==> src/rtl/alu_pkg.sv <==
// Opcodes, request-FSM states and legal opcode range shared by the ALU and its request master.
// ALU_REQ_DIVZERO_CHECK_EN: when defined, divide-by-zero requests are rejected without reaching the ALU.
package alu_pkg;

    localparam logic [3:0] OP_ADD  = 4'b0000;
    localparam logic [3:0] OP_SUB  = 4'b0001;
    localparam logic [3:0] OP_MULT = 4'b0010;
    localparam logic [3:0] OP_DIV  = 4'b0011;
    localparam logic [3:0] OP_AND  = 4'b0100;
    localparam logic [3:0] OP_OR   = 4'b0101;
    localparam logic [3:0] OP_XOR  = 4'b0110;
    localparam logic [3:0] OP_CMP  = 4'b0111;

    // Legal opcodes are the contiguous range OP_ADD..OP_LAST_LEGAL.
    localparam logic [3:0] OP_LAST_LEGAL = OP_CMP;

`ifdef ALU_REQ_DIVZERO_CHECK_EN
    localparam bit DIVZERO_CHECK = 1'b1;
`else
    localparam bit DIVZERO_CHECK = 1'b0;
`endif

    typedef enum logic [1:0] {
        ST_IDLE  = 2'd0,
        ST_ISSUE = 2'd1,
        ST_WAIT  = 2'd2,
        ST_RESP  = 2'd3
    } state_t;

endpackage

==> src/rtl/alu_req_master_if.sv <==
// Command, ALU-drive and response bundle between alu_req_master and its environment.
// master: the request master's view; slave: the command source, ALU and response consumer.
interface alu_req_master_if #(
    parameter int Width = 4
);

    logic               cmd_valid;
    logic               cmd_ready;
    logic [Width-1:0]   cmd_a;
    logic [Width-1:0]   cmd_b;
    logic [Width-1:0]   cmd_op;

    logic [Width-1:0]   alu_a;
    logic [Width-1:0]   alu_b;
    logic [Width-1:0]   alu_op;
    logic               alu_enable;
    logic [2*Width-1:0] alu_result;

    logic               rsp_valid;
    logic               rsp_ready;
    logic [2*Width-1:0] rsp_data;
    logic               rsp_err;
    logic [7:0]         done_count;

    modport master (
        input  cmd_valid, cmd_a, cmd_b, cmd_op, alu_result, rsp_ready,
        output cmd_ready, alu_a, alu_b, alu_op, alu_enable,
               rsp_valid, rsp_data, rsp_err, done_count
    );

    modport slave (
        output cmd_valid, cmd_a, cmd_b, cmd_op, alu_result, rsp_ready,
        input  cmd_ready, alu_a, alu_b, alu_op, alu_enable,
               rsp_valid, rsp_data, rsp_err, done_count
    );

endinterface

==> src/rtl/alu_op_check.sv <==
// Opcode legality and divide-by-zero screen for an incoming command; purely combinational.
// Latency: 0 cycles. Backpressure: none, evaluated every cycle. ALU_REQ_DIVZERO_CHECK_EN adds div/0 rejection.
module alu_op_check
    import alu_pkg::*;
#(
    parameter int Width = 4
) (
    input  logic [Width-1:0] i_op,
    input  logic [Width-1:0] i_b,
    output logic             o_reject
);

    logic w_legal;
    logic w_div_zero;

    assign w_legal    = (i_op <= Width'(OP_LAST_LEGAL));
    assign w_div_zero = (i_op == Width'(OP_DIV)) && (i_b == '0);

    // A rejected command never reaches the ALU and is answered with an error response.
    assign o_reject = ~w_legal | (DIVZERO_CHECK & w_div_zero);

endmodule

==> src/rtl/alu_req_master.sv <==
// Issues one command at a time to a registered ALU and returns its result as a held response.
// Latency: 3 cycles accept->rsp_valid (1 for rejected ops). Backpressure: response held until rsp_ready; no accept meanwhile.
module alu_req_master
    import alu_pkg::*;
#(
    parameter int Width = 4
) (
    input  logic             clk,
    input  logic             arst,
    alu_req_master_if.master bus
);

    state_t             r_state;
    state_t             w_next;
    logic [Width-1:0]   r_alu_a;
    logic [Width-1:0]   r_alu_b;
    logic [Width-1:0]   r_alu_op;
    logic [2*Width-1:0] r_rsp_data;
    logic               r_rsp_err;
    logic [7:0]         r_done_count;

    logic               w_reject;
    logic               w_accept;
    logic               w_rsp_hs;
    logic               w_cmd_ready;
    logic               w_alu_enable;
    logic               w_rsp_valid;

    alu_op_check #(
        .Width (Width)
    ) u_op_check (
        .i_op     (bus.cmd_op),
        .i_b      (bus.cmd_b),
        .o_reject (w_reject)
    );

    assign w_accept = (r_state == ST_IDLE) && bus.cmd_valid;
    assign w_rsp_hs = (r_state == ST_RESP) && bus.rsp_ready;

    always_ff @(posedge clk or negedge arst) begin
        if (!arst) begin
            r_state <= ST_IDLE;
        end else begin
            r_state <= w_next;
        end
    end

    always_comb begin
        w_next       = r_state;
        w_cmd_ready  = 1'b0;
        w_alu_enable = 1'b0;
        w_rsp_valid  = 1'b0;
        case (r_state)
            ST_IDLE: begin
                w_cmd_ready = 1'b1;
                if (bus.cmd_valid) begin
                    w_next = w_reject ? ST_RESP : ST_ISSUE;
                end
            end
            ST_ISSUE: begin
                w_alu_enable = 1'b1;
                w_next       = ST_WAIT;
            end
            ST_WAIT: begin
                w_next = ST_RESP;
            end
            ST_RESP: begin
                w_rsp_valid = 1'b1;
                if (bus.rsp_ready) begin
                    w_next = ST_IDLE;
                end
            end
            default: begin
                w_next = ST_IDLE;
            end
        endcase
    end

    always_ff @(posedge clk or negedge arst) begin
        if (!arst) begin
            r_alu_a      <= '0;
            r_alu_b      <= '0;
            r_alu_op     <= '0;
            r_rsp_data   <= '0;
            r_rsp_err    <= 1'b0;
            r_done_count <= 8'd0;
        end else begin
            if (w_accept) begin
                r_alu_a  <= bus.cmd_a;
                r_alu_b  <= bus.cmd_b;
                r_alu_op <= bus.cmd_op;
                if (w_reject) begin
                    r_rsp_data <= '0;
                    r_rsp_err  <= 1'b1;
                end
            end
            // The ALU registers its result on the ISSUE edge, so it is valid throughout WAIT.
            if (r_state == ST_WAIT) begin
                r_rsp_data <= bus.alu_result;
                r_rsp_err  <= 1'b0;
            end
            if (w_rsp_hs) begin
                r_done_count <= r_done_count + 8'd1;
            end
        end
    end

    assign bus.cmd_ready  = w_cmd_ready;
    assign bus.alu_a      = r_alu_a;
    assign bus.alu_b      = r_alu_b;
    assign bus.alu_op     = r_alu_op;
    assign bus.alu_enable = w_alu_enable;
    assign bus.rsp_valid  = w_rsp_valid;
    assign bus.rsp_data   = r_rsp_data;
    assign bus.rsp_err    = r_rsp_err;
    assign bus.done_count = r_done_count;

endmodule

==> src/flat_wrapper.sv <==
// flat-port wrapper written by rule: the top's interface ports become plain ports
module alu_req_master_flat import alu_pkg::*;
#(
    parameter int Width = 4
)
  (clk, arst, bus_cmd_valid, bus_cmd_a, bus_cmd_b, bus_cmd_op, bus_alu_result, bus_rsp_ready, bus_cmd_ready, bus_alu_a, bus_alu_b, bus_alu_op, bus_alu_enable, bus_rsp_valid, bus_rsp_data, bus_rsp_err, bus_done_count);
  alu_req_master_if #(.Width(Width)) bus_i ();
  input  logic clk;
  input  logic arst;
  input wire logic [$bits(bus_i.cmd_valid)-1:0] bus_cmd_valid;
  input wire logic [$bits(bus_i.cmd_a)-1:0] bus_cmd_a;
  input wire logic [$bits(bus_i.cmd_b)-1:0] bus_cmd_b;
  input wire logic [$bits(bus_i.cmd_op)-1:0] bus_cmd_op;
  input wire logic [$bits(bus_i.alu_result)-1:0] bus_alu_result;
  input wire logic [$bits(bus_i.rsp_ready)-1:0] bus_rsp_ready;
  output wire logic [$bits(bus_i.cmd_ready)-1:0] bus_cmd_ready;
  output wire logic [$bits(bus_i.alu_a)-1:0] bus_alu_a;
  output wire logic [$bits(bus_i.alu_b)-1:0] bus_alu_b;
  output wire logic [$bits(bus_i.alu_op)-1:0] bus_alu_op;
  output wire logic [$bits(bus_i.alu_enable)-1:0] bus_alu_enable;
  output wire logic [$bits(bus_i.rsp_valid)-1:0] bus_rsp_valid;
  output wire logic [$bits(bus_i.rsp_data)-1:0] bus_rsp_data;
  output wire logic [$bits(bus_i.rsp_err)-1:0] bus_rsp_err;
  output wire logic [$bits(bus_i.done_count)-1:0] bus_done_count;
  assign bus_i.cmd_valid = bus_cmd_valid;
  assign bus_i.cmd_a = bus_cmd_a;
  assign bus_i.cmd_b = bus_cmd_b;
  assign bus_i.cmd_op = bus_cmd_op;
  assign bus_i.alu_result = bus_alu_result;
  assign bus_i.rsp_ready = bus_rsp_ready;
  assign bus_cmd_ready = bus_i.cmd_ready;
  assign bus_alu_a = bus_i.alu_a;
  assign bus_alu_b = bus_i.alu_b;
  assign bus_alu_op = bus_i.alu_op;
  assign bus_alu_enable = bus_i.alu_enable;
  assign bus_rsp_valid = bus_i.rsp_valid;
  assign bus_rsp_data = bus_i.rsp_data;
  assign bus_rsp_err = bus_i.rsp_err;
  assign bus_done_count = bus_i.done_count;
  alu_req_master #(.Width(Width)) u_core (.clk(clk), .arst(arst), .bus(bus_i));
endmodule
==> config.mk <==
export PLATFORM = ihp-sg13g2
export DESIGN_NAME = alu_req_master_flat
export DESIGN_NICKNAME = d
export VERILOG_FILES = /design/src/rtl/alu_pkg.sv /design/src/rtl/alu_req_master_if.sv /design/src/rtl/alu_op_check.sv /design/src/rtl/alu_req_master.sv /design/src/flat_wrapper.sv
export SDC_FILE = /design/constraint.sdc
export NUM_CORES = 1
export LEC_CHECK = 0
export ABC_AREA = 0
export ABC_CLOCK_PERIOD_IN_PS = 1950
export BUFFER_PORTS_ARGS = -buffer_cell sg13g2_buf_2
export CORE_ASPECT_RATIO = 0.6
export CORE_UTILIZATION = 27
export DETAILED_ROUTE_END_ITERATION = 16
export PLACE_DENSITY_LB_ADDON = 0.05
export SETUP_SLACK_MARGIN = 0.2
export SYNTH_ARGS = -nofsm -noshare
export SYNTH_HDL_FRONTEND = slang
export SYNTH_HIERARCHICAL = 1
export SYNTH_SLANG_ARGS = --single-unit
==> constraint.sdc <==
create_clock -name clk -period 1.95 [get_ports clk]
set_clock_uncertainty 0.2 [all_clocks]
set_input_delay 0.195 -clock clk [delete_from_list [all_inputs] [get_ports clk]]
set_output_delay 0.195 -clock clk [all_outputs]
set_load 0.02 [all_outputs]
==> run_results.csv, run 1 <==
group,metric,value,unit
clock_tree,cts_resized,0,
layout,n_fill_cell,517,
clock_tree,cts_tree,"done",
setup_path,crit_start,"bus_rsp_ready",
floorplanning,tap_cells,0,
clock_tree,clk_latency,0.22,ns
grt,first_global_vias,1109,
layout,drive_above_1_share,34.5,%
floorplanning,ios,56,
yosys,yosys_warnings,5,
pwr,p_switching,0.667,mW
pwr,total_power,2.43,mW
grt,grt_overflow_total,0,
drt,vias_per_cell,5.05,
job,cap_violations,0,
timing,slew_headroom,90.2,%
floorplanning,die_area,0.0165,sq mm
layout,final_common_cell,"buf_2",
timing,slew_viol_final,0,
setup_path,endpoint_kind,"register",
pwr,leakagePower,318,nW
setup_path,worstPathBufferInverterCount,2,
drt,drt_wl_total,4980,um
drt,wl_per_cell,25.3,um
pwr,p_seq_share,56.3,%
setup_path,reg2regPathDepth,4,
setup_path,r2r_end,"u_core/bus.alu_op[0]",
drt,postRouteAntennaNets,0,
clock_tree,numCtsBuffers,9,
setup_path,cp_cell_sequence,"dlygate4sd3_1 > buf_2 > nand3_1 > nor4_1 > xor2_1",
pwr,p_sw_share,27.4,%
clock_tree,cts_buffer_depth,2,
setup_path,worstReg2RegStart,"u_core/r_state[0]",
layout,finalNetCount,222,
floorplanning,rows,18,
yosys,ys_top_cells_by_area,"dfrbpq_1 66%, mux2_1 9.4%, o21ai_1 4.3%",
placement,hpwl,3870,um
timing,finalHoldViolations,0,
yosys,ys_ff_latch,31,
drt,drcViolationCount,0,
timing,worstMarginPinSlew,0.246,ns
clock_tree,post-cts-setup-buffers,0,
pwr,power_frac_comb,30.6,%
status,outcome,"finished, final reports clean",
timing,finalSetupTns,0,ns
layout,diodes,0,
setup_path,cp-start-kind,"input pin",
clock_tree,cts_hold_buf,22,
yosys,yosysSeqAreaShare,65.8,%
setup_path,critPathRequiredTime,1.85,ns
yosys,ys.flop_type,"dfrbpq_1",
drt,dr.pass1.iters,3,
yosys,syn_inst,106,
yosys,synth_top_area_share,65.8,%
timing,drv_fanout,0,
hold_path,min_path_type,"in -> async",
timing,min_period,1.29,ns
timing,rsz0062_at_grt,"false",
timing,finalSetupViolations,0,
clock_tree,cts_root_buf,"buf_4",
pwr,internal_power,1.77,mW
setup_path,setup.worst_path.class,"in -> reg",
setup_path,arrival,1.19,ns
pwr,powerDensity,732,mW/mm^2
placement,io_buffers,55,
pwr,ir_worst_vdd,0.00472,V
setup_path,crit_fanout,4,
grt,grt_max_degree,9,
layout,synthToLayoutAreaGrowth,44.0,%
layout,final_cell_mix,"55 x buf_2, 31 x dfrbpq_1, 22 x dlygate4sd3_1",
yosys,synth_area,0.00231,sq mm
setup_path,path_delay_family,"buffers and inverters",
setup_path,crit_slowest_cell,"dlygate4sd3_1",
setup_path,cp_slowest_stage_delay,0.34,ns
floorplanning,fp.dieW,154,um
yosys,yosys.area.top_type,"dfrbpq_1",
pwr,clkPwrFrac,13.0,%
clock_tree,clkSlewWorstSetupHoldPaths,0.04,ns
drt,drtIter0Drc,38,
placement,gp_congestion,0.486,
yosys,avgSynthCellArea,21.8,sq um
clock_tree,clock-sinks,31,
timing,finalCritPeriodShare,66.2,%
clock_tree,htree_levels,3,
floorplanning,start_util,28.5,%
yosys,yosys.cell_types.count,20,
grt,antenna_found_initial,0,
floorplanning,die_height,107,um
grt,grt_use_total,4.46,%
yosys,synth_fp_nets,130,
setup_path,r2r_slack,0.75,ns
drt,vias,995,
floorplanning,core-area,0.00810,sq mm
timing,max_freq,774,MHz
grt,grt_pass1_wl,7480,um
[power by group through the flow]
stage	Clock, mW	Combinational, mW	Sequential (mW)
floorplan	0	0.273	1.51
global placement	0	0.725	1.38
detailed placement	0	0.726	1.38
CTS	0.327	0.764	1.38
global route	0.352	0.820	1.40
finish	0.317	0.746	1.37
[worst register-to-register path, stage by stage (launching register included)]
cell	delay, ns
dfrbpq_1	0.26
nor2_2	0.09
nand2_2	0.09
buf_1	0.23
mux2_1	0.21
[flip-flops by register name (all words and copies together) (netlist names)]
register	flops
u_core/bus.done_count	8
u_core/bus.rsp_data	8
u_core/bus.alu_a	4
u_core/bus.alu_b	4
u_core/bus.alu_op	4
u_core/r_state	2
u_core/bus.rsp_err	1
[final cells by class]
cell class,instances,area (sq um),area share [%]
Clock inverter,1,5.44,0.164
Clock buffer,9,131,3.93
Sequential cell,31,1520,45.7
Timing Repair Buffer,83,902,27.1
Multi-Input combinational cell,61,702,21.1
Inverter,12,65.3,1.97
[cell usage after synthesis (2+ instances only)]
library cell and number:
inv_1 12, nand3_1 4, nand2_1 13, and3_1 2
mux2_1 12, dfrbpq_1 31, xnor2_1 6, xor2_1 2
o21ai_1 11, nor4_1 2, nor2_1 2
[routing by layer]
metal	wire (um)	part of all wire, %	global-route usage [%]
Metal5	0	0	0
Metal3	2440	49	7.51
Metal4	8	0.16	0
Metal2	2530	51	10.8
[stage by stage]
stage / cell area [sq um] / setup slack (ns) / cells / utilization, % / hold WS [ns]
floorplan: 2310 / 0.902 / 106 / - / 0.0688
global route: 3320 / 0.632 / 197 / 41.0 / 0.0217
finish: 3320 / 0.659 / 197 / 41.0 / 0.0226
global placement: 2830 / 0.773 / 165 / 34.9 / 0.0787
detailed placement: 2830 / 0.754 / 165 / 34.9 / 0.0753
CTS: 3320 / 0.639 / 197 / 41.0 / 0.0140
[how the worst max path moves through the flow]
stage	end	cells after the start
finish	u_core/bus.done_count[6]	5
global route	u_core/bus.done_count[6]	5
CTS	u_core/bus.done_count[6]	5
detailed placement	u_core/bus.done_count[6]	3
global placement	u_core/bus.alu_op[0]	4
floorplan	u_core/bus.done_count[7]	3
[cell families (layout without fill, tap and decap cells)]
family / count (synthesis) / count (layout) / synth area share (%)
XOR/XNOR: 8 / 8 / 5.03
flip-flops: 31 / 31 / 65.8
AO/OA/AOI/OAI: 13 / 13 / 5.35
multiplexers: 12 / 12 / 9.43
buffers and inverters: 14 / 105 / 3.77
AND/OR/NAND/NOR: 28 / 28 / 10.6
No activity file was read; power rests on OpenSTA's default activity.
==> run 2, diff against run 1 <==
--- a/config.mk
+++ b/config.mk
@@ -5,8 +5,8 @@
 export SDC_FILE = /design/constraint.sdc
 export NUM_CORES = 1
 export LEC_CHECK = 0
-export ABC_AREA = 0
-export ABC_CLOCK_PERIOD_IN_PS = 1950
+export ABC_AREA = 1
+export ABC_CLOCK_PERIOD_IN_PS = 1200
 export BUFFER_PORTS_ARGS = -buffer_cell sg13g2_buf_2
 export CORE_ASPECT_RATIO = 0.6
 export CORE_UTILIZATION = 27
==> constraint.sdc (replaced) <==
create_clock -name clk -period 1.2 [get_ports clk]
set_clock_uncertainty 0.2 [all_clocks]
set_input_delay 0.12 -clock clk [delete_from_list [all_inputs] [get_ports clk]]
set_output_delay 0.12 -clock clk [all_outputs]
set_load 0.02 [all_outputs]
==> run 2 against run 1 <==
Sequential share of layout area decreased by 3.1 points. Final area up 7.6%. Critical path depth is 1 higher. Worst hold slack worse by 0.0099 ns. Synthesized cell count increased by 0.94%. Routed wire length grew 0.26%. Die area shrank 0.46%. Flip-flop and latch count is the same. Clock power increased by 81%. Global-route usage barely moved. First-iteration DRC count did not move.
==> run_results.csv, run 2 <==
group,metric,value,unit
status,outcome,"finished, final reports clean",
job,cap_violations,0,
grt,antenna_found_initial,0,
setup_path,cp_slowest_stage_delay,0.19,ns
placement,placed_area,0.00285,sq mm
setup_path,crit_slowest_cell,"dfrbpq_2",
grt,grt_overflow_total,0,
timing,slew_headroom,91.0,%
yosys,yosys.cell_count.top_type,"dfrbpq_1",
timing,drv_fanout,0,
layout,diodes,0,
placement,io_buffers,55,
setup_path,worstReg2RegStart,"u_core/r_state[1]",
yosys,synth_top_area_share,66.2,%
timing,finalSetupViolations,0,
clock_tree,cts_tree,"done",
yosys,yosysSeqAreaShare,66.2,%
setup_path,arrival,0.95,ns
drt,wl_per_cell,22.5,um
drt,postRouteAntennaNets,0,
pwr,clkPwrFrac,13.7,%
timing,finalCritPeriodShare,87.3,%
yosys,syn_inst,107,
pwr,p_seq_share,52.9,%
floorplanning,fp.dieW,154,um
layout,drive_above_1_share,37.4,%
timing,min_period,1.05,ns
setup_path,cp-start-kind,"register",
yosys,ys_ff_latch,31,
drt,drt_wl_total,4990,um
timing,finalSetupTns,0,ns
floorplanning,die_height,106,um
pwr,ir_worst_vdd,0.00889,V
clock_tree,htree_levels,3,
clock_tree,cts_root_buf,"buf_4",
floorplanning,ios,56,
setup_path,r2r_end,"u_core/bus.alu_op[0]",
layout,final_common_cell,"buf_2",
layout,seqCellArea,0.00152,sq mm
layout,final_cell_mix,"58 x buf_2, 28 x dfrbpq_1, 24 x dlygate4sd3_1",
clock_tree,clock-sinks,31,
clock_tree,numCtsBuffers,9,
drt,drtIter0Drc,38,
layout,multi_input_area,677,sq um
yosys,avgSynthCellArea,21.4,sq um
drt,vias,1039,
placement,hpwl,3760,um
floorplanning,die_area,0.0164,sq mm
floorplanning,tap_cells,0,
pwr,powerDensity,1170,mW/mm^2
pwr,power_frac_comb,33.4,%
layout,n_fill_cell,500,
yosys,netlist_top_cells_count,"31 x dfrbpq_1, 15 x inv_1, 13 x nand2_1, 13 x o21ai_1, 12 x mux2_1",
yosys,synth_area,0.00229,sq mm
yosys,yosys.area.top_type,"dfrbpq_1",
pwr,leakagePower,304,nW
drt,dr.pass1.iters,4,
layout,finalNetCount,242,
timing,max_freq,955,MHz
yosys,yosys.cell_types.count,17,
placement,gp_congestion,0.484,
clock_tree,clkSlewWorstSetupHoldPaths,0.04,ns
floorplanning,start_util,28.4,%
timing,finalHoldViolations,0,
grt,grt_pass1_wl,7550,um
pwr,p_sw_share,27.2,%
setup_path,r2r_slack,0.15,ns
timing,slew_viol_final,0,
timing,worstMarginPinSlew,0.225,ns
yosys,synth_fp_nets,131,
pwr,p_switching,1.14,mW
grt,grt_max_degree,9,
setup_path,worstPathBufferInverterCount,3,
setup_path,reg2regPathDepth,6,
grt,first_global_vias,1121,
grt,grt_use_total,4.45,%
pwr,internal_power,3.06,mW
setup_path,cp_cell_sequence,"buf_2 > nor2_2 > inv_2 > nor2b_2 > buf_8 > mux2_1",
yosys,ys.flop_type,"dfrbpq_1",
yosys,yosys_warnings,5,
yosys,ys_top_cells_by_area,"dfrbpq_1 66%, mux2_1 9.5%, o21ai_1 5.1%",
drt,vias_per_cell,4.68,
timing,rsz0062_at_grt,"true",
floorplanning,rows,18,
setup_path,path_delay_family,"buffers and inverters",
layout,synthToLayoutAreaGrowth,55.9,%
setup_path,setup.worst_path.class,"reg -> reg",
layout,stdcell_area,0.00358,sq mm
setup_path,crit_fanout,8,
clock_tree,cts_buffer_depth,2,
setup_path,critPathRequiredTime,1.10,ns
hold_path,min_path_type,"in -> async",
setup_path,endpoint_kind,"register",
drt,drcViolationCount,0,
clock_tree,clk_latency,0.22,ns
floorplanning,core-area,0.00807,sq mm
## run 2: through the flow
step	std cells	setup WS, ns	utilization (%)	hold slack (ns)	power (mW)
2_1_floorplan	107	0.148	-	0.00151	2.91
3_3_place_gp	170	0.0618	35.3	0.0710	3.44
3_5_place_dp	170	0.0336	35.3	0.0778	3.46
4_1_cts	214	0.127	42.9	-0.146	4.16
5_1_grt	222	0.0834	44.3	0.0190	4.43
6_report	222	0.152	44.3	0.0127	4.20
## run 2: worst max path at each step
stage,cells past startpoint,startpoint,to,slack (ns)
CTS,4,u_core/r_state[1],u_core/bus.done_count[6],0.13
finish,6,u_core/r_state[1],u_core/bus.alu_op[0],0.15
global route,4,u_core/r_state[1],u_core/bus.done_count[6],0.08
detailed placement,5,u_core/r_state[1],u_core/bus.alu_op[0],0.03
floorplan,5,u_core/r_state[1],u_core/bus.alu_a[0],0.15
global placement,5,u_core/r_state[1],u_core/bus.alu_b[3],0.06
## run 2: power by group through the flow
stage | Clock [mW] | Combinational, mW | Sequential (mW)
global placement | 0 | 1.20 | 2.24
detailed placement | 0 | 1.21 | 2.25
finish | 0.575 | 1.40 | 2.22
CTS | 0.591 | 1.34 | 2.23
floorplan | 0 | 0.441 | 2.46
global route | 0.638 | 1.53 | 2.27
## run 2: timing repair
| action | in CTS | in global routing |
|---|---|---|
| gates cloned | 0 | 0 |
| endpoints found under the hold margin | 27 | 3 |
| gates resized for setup | 5 | 10 |
| setup endpoints to repair | 14 | 31 |
| pin swaps | 4 | 6 |
| hold buffers | 22 | 2 |
| setup buffers | 7 | 6 |
## run 2: cells by family after synthesis
family | Yosys count | share of synthesized area, %
mux | 12 | 9.49
xor+xnor | 7 | 4.43
compound gates | 14 | 5.54
simple gates | 25 | 9.10
buf+inv | 18 | 5.22
flops | 31 | 66.2
## run 2: per-layer routing
metal	part of all wire [%]	up-vias	wire (um)	track usage (%)
Metal1	-	596	-	-
Metal2	54	440	2720	11.4
Metal3	45	3	2240	7.04
Metal4	0.58	0	29	0
Metal5	0	-	0	0
## run 2: cell type report
class                      count  share of cell area, %
timing repair buffer         103                   31.3
sequential                    31                   42.6
clock inverter                 1                  0.152
inverter                      15                   2.38
clock buffer                  14                   4.67
multi-input combinational     58                   18.9
==> run 3, diff against run 2 <==
--- a/config.mk
+++ b/config.mk
@@ -7,10 +7,10 @@
 export LEC_CHECK = 0
 export ABC_AREA = 1
 export ABC_CLOCK_PERIOD_IN_PS = 1200
-export BUFFER_PORTS_ARGS = -buffer_cell sg13g2_buf_2
 export CORE_ASPECT_RATIO = 0.6
 export CORE_UTILIZATION = 27
 export DETAILED_ROUTE_END_ITERATION = 16
+export DONT_BUFFER_PORTS = 1
 export PLACE_DENSITY_LB_ADDON = 0.05
 export SETUP_SLACK_MARGIN = 0.2
 export SYNTH_ARGS = -nofsm -noshare
==> run 3 against run 2 <==
The flow now finishes with violations (hold timing). Largest cell class unchanged. Cell count decreased by 28%. Clock power about the same. Register-to-register slack got worse by 0.02 ns. First-iteration DRC count increased by 53%. Routed wire length decreased by 4.7%. Utilization decreased by 6.6 points. Flip-flop and latch count unchanged. Highest routed layer unchanged. Power decreased by 6.1%. Via count decreased by 14%. Setup slack got worse by 0.034 ns. Clock-buffer cell count unchanged.
==> run_results.csv, run 3 (synthesized netlist as in run 2, its figures left out) <==
group,metric,value,unit
setup_path,crit_fanout,8,
grt,grt_max_degree,32,
grt,grt_use_total,4.30,%
placement,dp_slack,0.0356,ns
timing,slew_headroom,92.7,%
floorplanning,ios,56,
floorplanning,die_area,0.0164,sq mm
job,cap_violations,0,
timing,finalCritPeriodShare,90.2,%
clock_tree,htree_levels,3,
placement,io_buffers,0,
floorplanning,core-area,0.00807,sq mm
drt,drt_wl_total,4760,um
status,violations,"hold timing",
layout,final_cell_mix,"27 x dfrbpq_1, 20 x dlygate4sd3_1, 15 x buf_1",
drt,wl_metal2,2510,um
clock_tree,clk_latency,0.22,ns
setup_path,cp-start-kind,"input pin",
timing,holdWs,-0.215,ns
timing,rsz0062_at_grt,"true",
status,outcome,"complete, but fails checks",
drt,drcViolationCount,0,
timing,finalSetupViolations,0,
clock_tree,clkSlewWorstSetupHoldPaths,0.04,ns
drt,wl_metal4,63,um
layout,drive_above_1_share,20.1,%
timing,drv_fanout,0,
layout,finalNetCount,179,
pwr,ir_worst_vdd,0.00861,V
clock_tree,numCtsBuffers,9,
timing,max_freq,924,MHz
setup_path,critPathRequiredTime,1.09,ns
setup_path,endpoint_kind,"register",
drt,dr.pass1.iters,4,
layout,diodes,0,
setup_path,setup.worst_path.class,"in -> reg",
floorplanning,die_height,106,um
placement,hpwl,3360,um
timing,worstMarginPinSlew,0.184,ns
drt,routed.top_layer,"Metal4",
floorplanning,rows,18,
timing,worst_slack,0.118,ns
grt,antenna_found_initial,0,
floorplanning,tap_cells,0,
clock_tree,cts_buffer_depth,2,
drt,postRouteAntennaNets,0,
grt,grt_overflow_total,0,
drt,dr_wl_metal3,2180,um
placement,gp_congestion,0.477,
clock_tree,clock-sinks,31,
floorplanning,fp.dieW,154,um
pwr,leakagePower,334,nW
layout,final_common_cell,"dfrbpq_1",
clock_tree,cts_tree,"done",
setup_path,arrival,0.97,ns
drt,drtIter0Drc,58,
hold_path,min_path_type,"in -> reg",
pwr,powerDensity,1300,mW/mm^2
drt,vias_per_cell,5.61,
clock_tree,cts_root_buf,"buf_4",
floorplanning,start_util,28.4,%
timing,slew_viol_final,0,
grt,grt_pass1_wl,7080,um
timing,min_period,1.08,ns
drt,wl_per_cell,29.9,um
pwr,total_power,3.95,mW
timing,finalSetupTns,0,ns
grt,first_global_vias,946,
timing,finalHoldViolations,40,
layout,synthToLayoutAreaGrowth,32.8,%
drt,vias,892,
-- run 3: power breakdown --
part	switching [mW]	internal [mW]
clock	0.253	0.323
combinational	0.385	0.480
sequential	0.445	2.06
-- run 3: layout make-up --
class	instances	area, sq um
multi-input combinational	58	673
fill	507	5020
clock inverter	1	5.44
timing repair buffer	40	586
inverter	15	87.1
sequential	31	1530
clock buffer	14	167
-- run 3: layer usage --
metal / up-vias / track usage, %
Metal1: 472 / -
Metal2: 410 / 10.7
Metal3: 10 / 7.00
Metal4: 0 / 0
Metal5: - / 0
-- run 3: repair_timing --
| item | in CTS | in global routing |
|---|---|---|
| gates resized for setup | 8 | 10 |
| hold endpoints to repair | 62 | 42 |
| pin swaps | 5 | 5 |
| endpoints found under the setup margin | 27 | 31 |
| setup buffers | 6 | 4 |
| hold buffers | 20 | 1 |
-- run 3: final timing paths --
path | to | depth (start not counted) | slack [ns] | startpoint
worst max-delay path | u_core/bus.rsp_data[6] | 7 | 0.12 | bus_cmd_valid
max in group asynchronous | u_core/bus.alu_b[1] | 0 | 0.97 | arst
min in group asynchronous | u_core/bus.rsp_data[2] | 0 | -0.20 | arst
worst min-delay path | u_core/r_state[0] | 1 | -0.21 | bus_rsp_ready
worst max register to register | u_core/bus.done_count[7] | 5 | 0.13 | u_core/bus.done_count[1]
worst min register to register | u_core/bus.done_count[1] | 1 | 0.14 | u_core/bus.done_count[1]
-- run 3: worst max-delay path: stages --
cell and delay, ns:
dlygate4sd3_1 0.40, nand2_2 0.05, inv_1 0.05, o21ai_1 0.10, buf_4 0.14, nand2_1 0.06
o21ai_1 0.05
-- run 3: stage by stage --
stage	area, sq um	hold WS (ns)	instances	utilization [%]
6_report	3040	-0.215	159	37.7
5_1_grt	3040	-0.239	159	37.7
4_1_cts	2950	-0.224	154	36.6
3_5_place_dp	2370	0.0169	113	29.4
3_3_place_gp	2370	0.00970	113	29.4
2_1_floorplan	2300	0.00151	107	-
